File: config.mk
export PLATFORM = ihp-sg13g2
export DESIGN_NAME = piso_serializer_flat
export DESIGN_NICKNAME = d
export VERILOG_FILES = /design/src/rtl/piso_serializer_if.sv /design/src/rtl/piso_serializer.sv /design/src/flat_wrapper.sv
export SDC_FILE = /design/constraint.sdc
export NUM_CORES = 1
export LEC_CHECK = 0
export BUFFER_PORTS_ARGS = -buffer_cell sg13g2_buf_2
export CORE_AREA = 25 25 88 91
export DETAILED_ROUTE_END_ITERATION = 8
export DIE_AREA = 0 0 113 116
export PLACE_DENSITY = 0.63
export SETUP_SLACK_MARGIN = 0.5
export SYNTH_ARGS = -nofsm -noshare
export SYNTH_HDL_FRONTEND = slang
export SYNTH_SLANG_ARGS = --single-unit
File: constraint.sdc
create_clock -name clk -period 0.8 [get_ports clk]
set_input_delay 0.16 -clock clk [delete_from_list [all_inputs] [get_ports clk]]
set_output_delay 0.16 -clock clk [all_outputs]
set_load 0.05 [all_outputs]
File: src/rtl/piso_serializer_if.sv
// Parallel-in/serial-out serializer bus: word-side load handshake, line-side
// bit-rate tick and the serial bit stream with its frame flags.
// master: producer / line-driver side.  slave: the serializer.
interface piso_serializer_if #(
    parameter int unsigned WIDTH = 8
);
    logic [WIDTH-1:0] parallel_in;
    logic             load_valid;
    logic             load_ready;
    logic             shift_en;
    logic             serial_out;
    logic             serial_valid;
    logic             serial_last;
    logic             busy;

    modport master (
        output parallel_in,
        output load_valid,
        output shift_en,
        input  load_ready,
        input  serial_out,
        input  serial_valid,
        input  serial_last,
        input  busy
    );

    modport slave (
        input  parallel_in,
        input  load_valid,
        input  shift_en,
        output load_ready,
        output serial_out,
        output serial_valid,
        output serial_last,
        output busy
    );
endinterface

File: src/rtl/piso_serializer.sv
// Parallel-in/serial-out shifter with load handshake and shift-enable.
// A WIDTH-bit word is emitted one bit per shift_en cycle, LSB- or MSB-first,
// with serial_valid/serial_last flags. Back-to-back words run gap-free: the
// next word is accepted in the cycle the last bit is shifted out.
// Optional feature: define PISO_PARITY_EN to append an even-parity bit
// (XOR of the data bits, latched at load) after the data bits.
module piso_serializer #(
    parameter int unsigned WIDTH     = 8,
    parameter bit          MSB_FIRST = 1'b0
) (
    input logic               clk,
    input logic               rst,
    piso_serializer_if.slave  bus
);

`ifdef PISO_PARITY_EN
    localparam int unsigned FLEN = WIDTH + 1;
`else
    localparam int unsigned FLEN = WIDTH;
`endif
    localparam int unsigned      CNT_W    = $clog2(FLEN + 1);
    localparam logic [CNT_W-1:0] LAST_CNT = CNT_W'(FLEN - 1);
    localparam logic [CNT_W-1:0] CNT_ONE  = CNT_W'(1);
    // Bit position that drives serial_out; the register shifts toward it.
    localparam int unsigned      OUT_IDX  = MSB_FIRST ? FLEN - 1 : 0;

    typedef enum logic [0:0] {
        StIdle,
        StShift
    } state_e;

    state_e            state_q;
    logic [FLEN-1:0]   sr_q;
    logic [CNT_W-1:0]  cnt_q;
    logic              valid_q;
    logic              last_q;
    logic              load_accept;
    logic              shift_step;

    // Frame image: parity (if any) sits at the far end so it leaves last.
    function automatic logic [FLEN-1:0] frame_of(input logic [WIDTH-1:0] word);
`ifdef PISO_PARITY_EN
        if (MSB_FIRST) begin
            return {word, ^word};
        end else begin
            return {^word, word};
        end
`else
        return word;
`endif
    endfunction

    // Handshake: accept in IDLE, or in the last-bit cycle when it is shifted out.
    always_comb begin
        bus.load_ready = (state_q == StIdle) || (last_q && bus.shift_en);
        load_accept    = bus.load_valid && bus.load_ready;
        shift_step     = (state_q == StShift) && bus.shift_en;
    end

    // Frame FSM with shift register, bit counter and registered flags.
    always_ff @(posedge clk or negedge rst) begin
        if (!rst) begin
            state_q <= StIdle;
            sr_q    <= '0;
            cnt_q   <= '0;
            valid_q <= 1'b0;
            last_q  <= 1'b0;
        end else if (load_accept) begin
            state_q <= StShift;
            sr_q    <= frame_of(bus.parallel_in);
            cnt_q   <= '0;
            valid_q <= 1'b1;
            last_q  <= 1'b0;
        end else if (shift_step) begin
            if (last_q) begin
                // Frame done and no follow-on word: back to IDLE with a quiet line.
                state_q <= StIdle;
                sr_q    <= '0;
                cnt_q   <= '0;
                valid_q <= 1'b0;
                last_q  <= 1'b0;
            end else begin
                cnt_q  <= cnt_q + CNT_ONE;
                last_q <= ((cnt_q + CNT_ONE) == LAST_CNT);
                if (MSB_FIRST) begin
                    sr_q <= sr_q << 1;
                end else begin
                    sr_q <= sr_q >> 1;
                end
            end
        end
    end

    // Outputs come straight from flops; sr_q is all-zero whenever IDLE.
    always_comb begin
        bus.serial_out   = sr_q[OUT_IDX];
        bus.serial_valid = valid_q;
        bus.serial_last  = last_q;
        bus.busy         = (state_q == StShift);
    end

endmodule
File: src/flat_wrapper.sv
// flat-port wrapper written by rule: the top's interface ports become plain ports
module piso_serializer_flat 
#(
    parameter int unsigned WIDTH     = 8,
    parameter bit          MSB_FIRST = 1'b0
)
  (clk, rst, bus_parallel_in, bus_load_valid, bus_shift_en, bus_load_ready, bus_serial_out, bus_serial_valid, bus_serial_last, bus_busy);
  piso_serializer_if #(.WIDTH(WIDTH)) bus_i ();
  input logic clk;
  input logic rst;
  input wire logic [$bits(bus_i.parallel_in)-1:0] bus_parallel_in;
  input wire logic [$bits(bus_i.load_valid)-1:0] bus_load_valid;
  input wire logic [$bits(bus_i.shift_en)-1:0] bus_shift_en;
  output wire logic [$bits(bus_i.load_ready)-1:0] bus_load_ready;
  output wire logic [$bits(bus_i.serial_out)-1:0] bus_serial_out;
  output wire logic [$bits(bus_i.serial_valid)-1:0] bus_serial_valid;
  output wire logic [$bits(bus_i.serial_last)-1:0] bus_serial_last;
  output wire logic [$bits(bus_i.busy)-1:0] bus_busy;
  assign bus_i.parallel_in = bus_parallel_in;
  assign bus_i.load_valid = bus_load_valid;
  assign bus_i.shift_en = bus_shift_en;
  assign bus_load_ready = bus_i.load_ready;
  assign bus_serial_out = bus_i.serial_out;
  assign bus_serial_valid = bus_i.serial_valid;
  assign bus_serial_last = bus_i.serial_last;
  assign bus_busy = bus_i.busy;
  piso_serializer #(.WIDTH(WIDTH), .MSB_FIRST(MSB_FIRST)) u_core (.clk(clk), .rst(rst), .bus(bus_i));
endmodule
==> insert_results.sql, run 1 <==
INSERT INTO impl_metrics (metric_group, metric, value, unit) VALUES
('detailed_routing', 'drt_iter0_drc', '46', ''),
('cts', 'clock-root-buffer', 'sg13g2_buf_2', ''),
('detailed_routing', 'drt-vias-per-instance', '5.72', ''),
('timing', 'report.final.setup_viol', '5', ''),
('detailed_routing', 'drt_wl_total', '3.25', 'mm'),
('floorplanning', 'floorplan.die.width', '113', 'um'),
('placed_design', 'dpl.cell_count', '125', ''),
('setup_path', 'critPathMaxFanout', '5', ''),
('cts', 'tritoncts_clock_tree', 'done', ''),
('finish', 'syn2layout_area_growth', '42.8', '%'),
('pwr', 'power_frac_comb', '36.5', '%'),
('pwr', 'switching_share', '26.8', '%'),
('timing', 'timing.setup.tns', '-0.0622', 'ns'),
('pwr', 'clockPowerShare', '9.0', '%'),
('detailed_routing', 'detailroute.via_count', '807', ''),
('setup_path', 'critical_path_arrival', '0.67', 'ns'),
('finish', 'multiInputGateArea', '793', 'sq um'),
('timing', 'tightest_pin_transition', '0.140', 'ns'),
('floorplanning', 'ios', '17', ''),
('timing', 'setup_repair_after_global_routing_missed_its_margin', 'yes', ''),
('timing', 'timing.final.ws_setup', '-0.0306', 'ns'),
('finish', 'post_route_cells_drive_above_1_share', '37.6', '%'),
('floorplanning', 'chipHeight', '116', 'um'),
('timing', 'pins_over_their_fanout_limit', '0', ''),
('cts', 'h-tree-depth', '1', ''),
('floorplanning', 'placementRows', '17', ''),
('pwr', 'irDropWorstVdd', '7.44', 'mV'),
('cts', 'holdBufCountCts', '0', ''),
('min_path', 'hp-class', 'in -> async', ''),
('grt', 'first_pass_grt_wire_length', '5.41', 'mm'),
('yosys', 'avg_inst_size_synth', '14.9', 'sq um'),
('grt', 'grt.overflow.total', '0', ''),
('yosys', 'synth_seq_cells', '14', ''),
('status', 'run_status', 'finished with violations', ''),
('setup_path', 'endpoint_kind', 'primary output', ''),
('detailed_routing', 'detail_route_metal4_wl', '50', 'um'),
('floorplanning', 'floorplan.die_area', '0.0131', 'sq mm'),
('yosys', 'synth_seq_area_share', '44.2', '%'),
('detailed_routing', 'drc', '0', ''),
('timing', 'timing_max_transition_violations_final', '0', ''),
('setup_path', 'timing.critical_path.from', 'u_core.bus.serial_valid$_DFFE_PN0P_', ''),
('finish', 'final_nets', '154', ''),
('grt', 'grt_antenna_before_repair', '0', ''),
('yosys', 'syn-instance-count', '104', ''),
('detailed_routing', 'wl_metal2', '1.78', 'mm'),
('finish', 'fin_cells', '141', ''),
('placed_design', 'detailed_place.area', '0.00179', 'sq mm'),
('setup_path', 'criticalPathCategory', 'reg -> out', ''),
('finish', 'fin_area', '0.00222', 'sq mm'),
('detailed_routing', 'post_drt_wl_per_cell', '23.0', 'um'),
('placed_design', 'gp_routability_congestion', '0.473', ''),
('pwr', 'seq_power_share', '54.5', '%'),
('cts', 'cts_num_sinks', '14', ''),
('setup_path', 'timing.critical_path.required', '0.64', 'ns'),
('status', 'failing_checks', 'negative setup slack', ''),
('floorplanning', 'tapCellCount', '0', ''),
('timing', 'max_slew_margin', '94.4', '%'),
('pwr', 'internal-power', '1.90', 'mW'),
('yosys', 'ys.flop_type', 'sg13g2_dfrbpq_1', ''),
('yosys', 'synthesis.nets', '116', ''),
('finish', 'nFillCells', '227', ''),
('floorplanning', 'initial_utilization', '38.7', '%'),
('setup_path', 'timing.rr.start', 'u_core.bus.serial_valid$_DFFE_PN0P_', ''),
('timing', 'timing.final.hold_violations', '0', ''),
('yosys', 'netlist-cell-type-count', '21', ''),
('grt', 'first_global_vias', '892', ''),
('finish', 'commonest_non_fill_non_tap_cell_in_the_layout', 'sg13g2_buf_2', ''),
('yosys', 'area_of_the_mapped_netlist', '0.00155', 'sq mm'),
('pwr', 'netSwitchingPower', '0.696', 'mW'),
('pwr', 'p_per_area', '1170', 'mW/mm^2'),
('floorplanning', 'floorplan.core_area', '0.00401', 'sq mm');
-- through the flow --
stage | hold WS [ns] | power [mW] | worst slack [ns]
after floorplan | 0.257 | 1.88 | -0.124
after global placement | 0.300 | 2.07 | -0.0389
after detailed placement | 0.303 | 2.08 | -0.0374
after CTS | 0.145 | 2.51 | -0.0383
after global routing | 0.135 | 2.75 | -0.0959
final | 0.150 | 2.59 | -0.0306
-- state kept, by name (all words and copies together), names as in the netlist --
signal	flops
u_core.bus.serial_last	1
u_core.bus.serial_valid	1
u_core.cnt_q	4
u_core.sr_q	8
-- logic make-up (layout without fill, tap and decap cells) --
| family | after synthesis | after routing | synth area share (%) |
|---|---|---|---|
| compound gates | 25 | 25 | 18.6 |
| flops | 14 | 14 | 44.2 |
| simple gates | 45 | 45 | 25.6 |
| mux | 2 | 2 | 2.45 |
| buf+inv | 18 | 55 | 9.23 |
-- worst paths after layout --
path	to	slack, ns	cells past startpoint
min in group clk	u_core.sr_q[3]$_DFFE_PN0P_	0.15	3
min reg2reg	u_core.sr_q[3]$_DFFE_PN0P_	0.32	2
max	bus_load_ready	-0.03	3
max in group asynchronous	u_core.cnt_q[0]$_DFFE_PN0P_	0.55	2
max reg2reg	u_core.sr_q[4]$_DFFE_PN0P_	-0.01	4
min	u_core.sr_q[4]$_DFFE_PN0P_	0.15	1
-- power groups by stage --
| stage | combinational (mW) | sequential [mW] | clock (mW) |
|---|---|---|---|
| final | 0.945 | 1.41 | 0.234 |
| after detailed placement | 0.677 | 1.41 | 0 |
| after CTS | 0.866 | 1.40 | 0.241 |
| after global routing | 1.04 | 1.44 | 0.268 |
| after global placement | 0.662 | 1.41 | 0 |
| after floorplan | 0.439 | 1.44 | 0 |
-- Yosys cell counts (2+ instances only) --
library cell	instances	area, sq um
sg13g2_nand2b_1	17	154
sg13g2_dfrbpq_1	14	686
sg13g2_inv_1	12	65.3
sg13g2_a21oi_1	11	99.8
sg13g2_nand3_1	11	99.8
sg13g2_a221oi_1	7	102
sg13g2_nor2_1	6	43.5
sg13g2_a21o_1	5	63.5
sg13g2_nand2_1	5	36.3
sg13g2_buf_1	3	21.8
sg13g2_buf_8	2	47.2
sg13g2_nor3_1	2	18.1
-- critical path, stage by stage (launching register included) --
cell and delay [ns]:
sg13g2_dfrbpq_2 0.24, sg13g2_buf_8 0.09, sg13g2_nand2_2 0.06, sg13g2_buf_8 0.10
-- per-layer routing --
layer / track usage (%) / up-vias
Metal1: - / 440
Metal2: 9.04 / 356
Metal3: 5.96 / 11
Metal4: 0 / 0
Metal5: 0 / -
-- repair_timing --
action,CTS,global route
setup endpoints to repair,27,19
pin swaps,10,5
resized for setup,23,14
setup buffers,8,4
-- area by class of cell --
type                            instances  area share, %
Clock buffer                            4           1.55
Inverter                               12           3.03
Multi-Input combinational cell         72           35.8
Sequential cell                        14           31.2
Timing Repair Buffer                   39           28.5
(Power assumes the default switching activity.)
==> run 2: changes to the inputs <==
ABC_AREA = 1   (was default)
PLACE_DENSITY = 0.6   (was 0.63)
==> insert_results.sql, run 2 <==
INSERT INTO impl_metrics (metric_group, metric, value, unit) VALUES
('floorplanning', 'floorplan.die.width', '113', 'um'),
('yosys', 'yosysMostFrequentCell', 'sg13g2_nand2_1', ''),
('finish', 'nFillCells', '241', ''),
('grt', 'first_global_vias', '693', ''),
('setup_path', 'critical_path_arrival', '0.70', 'ns'),
('timing', 'timing.final.ws_setup', '-0.0593', 'ns'),
('detailed_routing', 'drt-vias-per-instance', '5.21', ''),
('detailed_routing', 'post_drt_wl_per_cell', '21.0', 'um'),
('finish', 'final_nets', '149', ''),
('floorplanning', 'tapCellCount', '0', ''),
('timing', 'timing.clock.skew', '0.00451', 'ns'),
('timing', 'max_slew_margin', '93.2', '%'),
('detailed_routing', 'remaining_antenna_violation_count', '0', ''),
('timing', 'period_minus_slack', '0.859', 'ns'),
('pwr', 'static_leakage', '143', 'nW'),
('yosys', 'synth_compound_gate_area_share', '3.14', '%'),
('pwr', 'seq_power_share', '47.7', '%'),
('cts', 'clock-root-buffer', 'sg13g2_buf_2', ''),
('grt', 'globalRouteTotalUtil', '3.02', '%'),
('yosys', 'synth_top_cells_by_count', '18 x sg13g2_nand2_1, 15 x sg13g2_nor2b_1, 14 x sg13g2_dfrbpq_1', ''),
('setup_path', 'endpoint_kind', 'primary output', ''),
('yosys', 'avg_inst_size_synth', '14.7', 'sq um'),
('placed_design', 'dpl.cell_count', '124', ''),
('timing', 'min_period_over_period', '107', '%'),
('detailed_routing', 'detailroute.via_count', '708', ''),
('setup_path', 'criticalPathCategory', 'reg -> out', ''),
('finish', 'most-common-layout-cells', '20 x sg13g2_buf_2, 14 x sg13g2_nor2b_1, 13 x sg13g2_nand2_2, 11 x sg13g2_buf_1, 11 x sg13g2_dfrbpq_1', ''),
('setup_path', 'critPathMaxFanout', '4', ''),
('floorplanning', 'placementRows', '17', ''),
('setup_path', 'timing.critical_path.required', '0.64', 'ns'),
('grt', 'grt_start_max_net_pins', '9', ''),
('finish', 'post_route_cells_drive_above_1_share', '40.4', '%'),
('finish', 'max_flop_register', 'u_core.sr_q', ''),
('yosys', 'netlist.area_leader.share', '47.5', '%'),
('yosys', 'synth_seq_cells', '14', ''),
('cts', 'cts_made_buffers', '3', ''),
('timing', 'timing_max_transition_violations_final', '0', ''),
('yosys', 'synth_simple_gate_area_share', '39.7', '%'),
('floorplanning', 'floorplan.core_area', '0.00401', 'sq mm'),
('finish', 'commonest_non_fill_non_tap_cell_in_the_layout', 'sg13g2_buf_2', ''),
('yosys', 'ys.flop_type', 'sg13g2_dfrbpq_1', ''),
('grt', 'grt_antenna_before_repair', '0', ''),
('timing', 'timing.final.hold_violations', '0', ''),
('timing', 'report.final.setup_viol', '14', ''),
('floorplanning', 'chipHeight', '116', 'um'),
('pwr', 'switching_share', '29.3', '%'),
('status', 'failing_checks', 'negative setup slack', ''),
('cts', 'tritoncts_clock_tree', 'done', ''),
('pwr', 'internal-power', '2.15', 'mW'),
('cts', 'cts_num_sinks', '14', ''),
('min_path', 'hp-class', 'in -> reg', ''),
('finish', 'reg.largest.list', 'u_core.sr_q: 8 flops, u_core.cnt_q: 4 flops', ''),
('job', 'drv_cap', '0', ''),
('pwr', 'p_per_area', '1540', 'mW/mm^2'),
('timing', 'timing.hold.ws', '0.143', 'ns'),
('detailed_routing', 'drt_first_pass_iters', '4', ''),
('floorplanning', 'ios', '17', ''),
('cts', 'clock_latency', '0.18', 'ns'),
('grt', 'grt.overflow.total', '0', ''),
('placed_design', 'hpwl', '2.19', 'mm'),
('timing', 'timing.setup.tns', '-0.495', 'ns'),
('pwr', 'irDropWorstVdd', '12.1', 'mV'),
('grt', 'first_pass_grt_wire_length', '4.39', 'mm'),
('floorplanning', 'initial_utilization', '36.0', '%'),
('yosys', 'netlist-cell-type-count', '17', ''),
('finish', 'largest_register_ffs', '8', ''),
('placed_design', 'gp_routability_congestion', '0.495', ''),
('yosys', 'synth.top_cells.by_area', 'sg13g2_dfrbpq_1 47%, sg13g2_nor2b_1 9.4%, sg13g2_nand2_1 9.0%, sg13g2_nand3_1 6.3%, sg13g2_nor2_1 4.5%', ''),
('floorplanning', 'floorplan.die_area', '0.0131', 'sq mm'),
('yosys', 'synth_comb_area_leader', 'simple AND/OR/NAND/NOR gates', ''),
('yosys', 'syn-instance-count', '98', ''),
('pwr', 'power_frac_comb', '44.4', '%'),
('cts', 'clock_tree.buffer_depth', '2', ''),
('detailed_routing', 'drt_wl_total', '2.86', 'mm'),
('finish', 'fin_util', '49.1', '%'),
('cts', 'clk_pin_slew', '0.09', 'ns'),
('pwr', 'netSwitchingPower', '0.890', 'mW'),
('detailed_routing', 'drt_iter0_drc', '29', ''),
('yosys', 'synthDominantAreaCellType', 'sg13g2_dfrbpq_1', ''),
('detailed_routing', 'drc', '0', ''),
('setup_path', 'timing.critical_path.from_type', 'flop', ''),
('timing', 'fmaxAchievable', '1.16', 'GHz'),
('placed_design', 'worst_case_setup_slack_after_placement', '-0.0188', 'ns'),
('yosys', 'post_synth_mux_area_share', '0', '%'),
('finish', 'number_of_antenna_repair_diodes', '0', ''),
('yosys', 'synthesis.nets', '110', ''),
('timing', 'pins_over_their_fanout_limit', '0', ''),
('placed_design', 'port-buffer-count', '16', ''),
('timing', 'tightest_pin_transition', '0.171', 'ns'),
('yosys', 'yosys_warnings', '1', ''),
('timing', 'setup_repair_after_global_routing_missed_its_margin', 'yes', ''),
('status', 'run_status', 'finished with violations', ''),
('yosys', 'synthXorXnorAreaFrac', '0', '%'),
('finish', 'fin_cells', '136', ''),
('cts', 'h-tree-depth', '1', ''),
('yosys', 'synth_seq_area_share', '47.5', '%'),
('yosys', 'area_of_the_mapped_netlist', '0.00144', 'sq mm'),
('pwr', 'clockPowerShare', '7.9', '%'),
('finish', 'syn2layout_area_growth', '36.3', '%');
## run 2: cell count changes in the layout (fill, tap and decap cells not counted), sizes merged, moves of 4 or more
cell / change
nand2: +18
nor2b: +14
a21oi: -10
nand2b: -10
a221oi: -7
a21o: -5
nor2: +5
inv: -4
## run 2: power by group through the flow
stage,sequential (mW),combinational [mW],clock (mW)
6_report,1.45,1.35,0.241
4_1_cts,1.45,1.27,0.244
2_1_floorplan,1.53,0.690,0
3_3_place_gp,1.47,0.976,0
5_1_grt,1.47,1.46,0.274
3_5_place_dp,1.47,0.990,0
## run 2: worst paths after layout
path / slack, ns / cells after the start / endpoint / from
max: -0.06 / 3 / bus_busy / u_core.bus.serial_valid$_DFFE_PN0P_
min: 0.14 / 3 / u_core.sr_q[7]$_DFFE_PN0P_ / bus_parallel_in[7]
max reg2reg: -0.05 / 7 / u_core.sr_q[6]$_DFFE_PN0P_ / u_core.bus.serial_valid$_DFFE_PN0P_
min reg2reg: 0.31 / 2 / u_core.sr_q[7]$_DFFE_PN0P_ / u_core.sr_q[7]$_DFFE_PN0P_
max in group asynchronous: 0.55 / 2 / u_core.cnt_q[1]$_DFFE_PN0P_ / rst
min in group asynchronous: 0.16 / 1 / u_core.sr_q[4]$_DFFE_PN0P_ / rst
## run 2: logic make-up after synthesis
logic type      Yosys count
flops                    14
simple gates             67
buf+inv                  12
compound gates            5
## run 2: layout make-up
cell class	count	area [sq um]	area share, %
sequential	14	691	35.1
multi-input combinational	72	660	33.5
timing repair buffer	38	530	26.9
inverter	8	52.6	2.67
clock buffer	4	34.5	1.75
## run 2: per-layer routing
| metal | part of all wire, % | track usage, % | vias to the layer above | routed length [um] |
|---|---|---|---|---|
| Metal2 | 59 | 7.84 | 316 | 1690 |
| Metal4 | 0.70 | 0 | 0 | 20 |
| Metal5 | 0 | 0 | - | 0 |
| Metal3 | 40 | 4.56 | 4 | 1150 |
| Metal1 | - | - | 388 | - |
## run 2: worst max-delay path: stages, from the launching register on
cell and delay, ns:
sg13g2_dfrbpq_2 0.24, sg13g2_buf_1 0.11, sg13g2_buf_8 0.09, sg13g2_buf_8 0.08
## run 2: repair_timing
item / in CTS / in global routing
hold buffers: 0 / 0
setup buffers: 5 / 3
pin swaps: 7 / 4
endpoints found under the setup margin: 27 / 19
resized for setup: 25 / 5
## run 2: metrics by stage
stage	cell area, sq um	power, mW
floorplan	1480	2.22
finish	1970	3.04
global route	1970	3.21
detailed placement	1670	2.46
global placement	1670	2.44
CTS	1910	2.96
==> run 3: changes to the inputs <==
--- a/config.mk
+++ b/config.mk
@@ -13,3 +13,2 @@
 export PLACE_DENSITY = 0.6
-export SETUP_SLACK_MARGIN = 0.5
 export SYNTH_ARGS = -nofsm -noshare
==> constraint.sdc (replaced) <==
create_clock -name clk -period 0.8 [get_ports clk]
set_input_delay 0 -clock clk [delete_from_list [all_inputs] [get_ports clk]]
set_output_delay 0 -clock clk [all_outputs]
set_load 0.05 [all_outputs]
==> insert_results.sql, run 3 (same netlist as run 2, synthesis figures left out) <==
INSERT INTO impl_metrics (metric_group, metric, value, unit) VALUES
('finish', 'fin_util', '45.5', '%'),
('setup_path', 'timing.critical_path.required', '0.85', 'ns'),
('pwr', 'power_frac_comb', '42.3', '%'),
('setup_path', 'timing.critical_path.from_type', 'flop', ''),
('placed_design', 'dpl.cell_count', '120', ''),
('setup_path', 'cpLargestDelayFamily', 'simple AND/OR/NAND/NOR gates', ''),
('detailed_routing', 'detail_route_metal4_wl', '49', 'um'),
('setup_path', 'cp_common_cell', 'sg13g2_nand2_2', ''),
('placed_design', 'hpwl', '2.05', 'mm'),
('detailed_routing', 'drt_wl_total', '2.69', 'mm'),
('job', 'drv_cap', '0', ''),
('placed_design', 'port-buffer-count', '16', ''),
('finish', 'fin_area', '0.00183', 'sq mm'),
('pwr', 'irDropWorstVdd', '9.61', 'mV'),
('setup_path', 'critPathSlowestCell', 'sg13g2_dfrbpq_2', ''),
('setup_path', 'critPathBufInv', '1', ''),
('timing', 'timing.hold.ws', '0.0155', 'ns'),
('setup_path', 'criticalPathCategory', 'reg -> reg', ''),
('setup_path', 'critPathMaxFanout', '5', ''),
('status', 'run_status', 'finished with violations', ''),
('finish', 'fin_cells', '137', ''),
('cts', 'h-tree-depth', '1', ''),
('timing', 'min_period_over_period', '102', '%'),
('finish', 'number_of_antenna_repair_diodes', '0', ''),
('timing', 'pins_over_their_fanout_limit', '0', ''),
('timing', 'tightest_pin_transition', '0.169', 'ns'),
('timing', 'timing_max_transition_violations_final', '0', ''),
('detailed_routing', 'wl_metal2', '1.54', 'mm'),
('setup_path', 'crit_path_cells', 'nand2_2 > nand2_2 > nand2_2 > buf_1 > nor2b_1 > nor2_2 > nor2b_1', ''),
('floorplanning', 'initial_utilization', '36.0', '%'),
('min_path', 'hp-class', 'in -> async', ''),
('finish', 'reg.largest.list', 'u_core.sr_q: 8 flops, u_core.cnt_q: 4 flops', ''),
('status', 'failing_checks', 'negative setup slack', ''),
('detailed_routing', 'drt_first_pass_iters', '4', ''),
('detailed_routing', 'drc', '0', ''),
('timing', 'max_slew_margin', '93.3', '%'),
('pwr', 'netSwitchingPower', '0.858', 'mW'),
('floorplanning', 'ios', '17', ''),
('timing', 'timing.final.hold_violations', '0', ''),
('cts', 'clock_tree.buffer_depth', '2', ''),
('pwr', 'internal-power', '2.03', 'mW'),
('placed_design', 'detailed_place.area', '0.00159', 'sq mm'),
('detailed_routing', 'wire_length_on_metal3', '1.10', 'mm'),
('pwr', 'static_leakage', '146', 'nW'),
('floorplanning', 'chipHeight', '116', 'um'),
('cts', 'clock_latency', '0.17', 'ns'),
('finish', 'syn2layout_area_growth', '26.4', '%'),
('detailed_routing', 'post_drt_wl_per_cell', '19.6', 'um'),
('finish', 'final_nets', '150', ''),
('detailed_routing', 'drt-vias-per-instance', '5.15', ''),
('timing', 'timing.clock.skew', '0.00122', 'ns'),
('timing', 'report.final.setup_viol', '2', ''),
('finish', 'max_flop_register', 'u_core.sr_q', ''),
('pwr', 'p_per_area', '1580', 'mW/mm^2'),
('timing', 'setup_repair_after_global_routing_missed_its_margin', 'yes', ''),
('cts', 'clk_pin_slew', '0.08', 'ns'),
('pwr', 'switching_share', '29.7', '%'),
('finish', 'most-common-layout-cells', '22 x sg13g2_buf_2, 16 x sg13g2_nand2_1, 15 x sg13g2_buf_1, 12 x sg13g2_dfrbpq_1', ''),
('floorplanning', 'placementRows', '17', ''),
('grt', 'grt.overflow.total', '0', ''),
('finish', 'commonest_non_fill_non_tap_cell_in_the_layout', 'sg13g2_buf_2', ''),
('timing', 'fmaxAchievable', '1.22', 'GHz'),
('setup_path', 'timing.critical_path.slowest_cell_delay', '0.23', 'ns'),
('detailed_routing', 'detailroute.via_count', '706', ''),
('pwr', 'post-layout-total-power', '2.89', 'mW'),
('timing', 'period_minus_slack', '0.819', 'ns'),
('grt', 'first_pass_grt_wire_length', '4.20', 'mm'),
('timing', 'timing.setup.tns', '-0.0198', 'ns'),
('cts', 'cts_made_buffers', '3', ''),
('setup_path', 'critical_path_arrival', '0.87', 'ns'),
('detailed_routing', 'remaining_antenna_violation_count', '0', ''),
('floorplanning', 'tapCellCount', '0', ''),
('pwr', 'seq_power_share', '49.6', '%'),
('finish', 'largest_register_ffs', '8', ''),
('placed_design', 'gp_routability_congestion', '0.491', ''),
('finish', 'post_route_cells_drive_above_1_share', '34.3', '%'),
('timing', 'timing.final.ws_setup', '-0.0186', 'ns'),
('detailed_routing', 'drt_iter0_drc', '53', ''),
('setup_path', 'endpoint_kind', 'flop', ''),
('grt', 'first_global_vias', '678', ''),
('grt', 'grt_antenna_before_repair', '0', ''),
('grt', 'grt_start_max_net_pins', '9', ''),
('cts', 'cts_num_sinks', '14', ''),
('floorplanning', 'floorplan.core_area', '0.00401', 'sq mm'),
('grt', 'globalRouteTotalUtil', '2.89', '%'),
('detailed_routing', 'top_signal_layer_used', 'Metal4', ''),
('floorplanning', 'floorplan.die_area', '0.0131', 'sq mm'),
('placed_design', 'worst_case_setup_slack_after_placement', '-0.0365', 'ns'),
('floorplanning', 'floorplan.die.width', '113', 'um'),
('pwr', 'clockPowerShare', '8.2', '%'),
('cts', 'tritoncts_clock_tree', 'done', ''),
('cts', 'clock-root-buffer', 'sg13g2_buf_2', '');
-- run 3: changes by cell type in the layout (fill, tap and decap cells not counted), sizes merged --
| cell | change |
|---|---|
| dlygate4sd3 | +1 |
-- run 3: final timing paths --
check / to / slack, ns / depth (start not counted) / startpoint
worst min-delay path: u_core.cnt_q[1]$_DFFE_PN0P_ / 0.02 / 1 / rst
min in group clk: u_core.sr_q[0]$_DFFE_PN0P_ / 0.08 / 5 / bus_parallel_in[0]
worst max register to register: u_core.sr_q[6]$_DFFE_PN0P_ / -0.02 / 7 / u_core.bus.serial_valid$_DFFE_PN0P_
worst min register to register: u_core.cnt_q[2]$_DFFE_PN0P_ / 0.30 / 2 / u_core.cnt_q[2]$_DFFE_PN0P_
max in group asynchronous: u_core.sr_q[2]$_DFFE_PN0P_ / 0.57 / 2 / rst
worst max-delay path: u_core.sr_q[6]$_DFFE_PN0P_ / -0.02 / 7 / u_core.bus.serial_valid$_DFFE_PN0P_
-- run 3: worst register-to-register path, stage by stage (launching register included) --
cell,delay [ns]
sg13g2_dfrbpq_2,0.23
sg13g2_nand2_2,0.08
sg13g2_nand2_2,0.05
sg13g2_nand2_2,0.07
sg13g2_buf_1,0.08
sg13g2_nor2b_1,0.07
sg13g2_nor2_2,0.06
sg13g2_nor2b_1,0.07
-- run 3: area by class of cell --
class                           instances  area [sq um]
Clock buffer                            4          34.5
Fill cell                             256          2180
Timing Repair Buffer                   39           399
Inverter                                8          50.8
Multi-Input combinational cell         72           651
Sequential cell                        14           689
-- run 3: what timing repair did --
| action | 4_1_cts | 5_1_grt |
|---|---|---|
| setup buffers | 5 | 7 |
| cloned | 0 | 0 |
| resized for setup | 3 | 16 |
| pin swaps | 1 | 3 |
| setup endpoints to repair | 4 | 13 |
| hold buffers | 1 | 0 |
| endpoints found under the hold margin | 1 | 0 |
-- run 3: metal layers --
metal   track usage [%]  up-vias
Metal5                0        -
Metal1                -      393
Metal2             7.63      303
Metal3             4.26       10
Metal4                0        0
-- run 3: power groups by stage --
stage / clock network, mW / logic (mW) / registers [mW]
6_report: 0.236 / 1.22 / 1.43
5_1_grt: 0.271 / 1.34 / 1.46
4_1_cts: 0.243 / 1.01 / 1.43
3_5_place_dp: 0 / 0.946 / 1.46
3_3_place_gp: 0 / 0.931 / 1.46
2_1_floorplan: 0 / 0.674 / 1.52
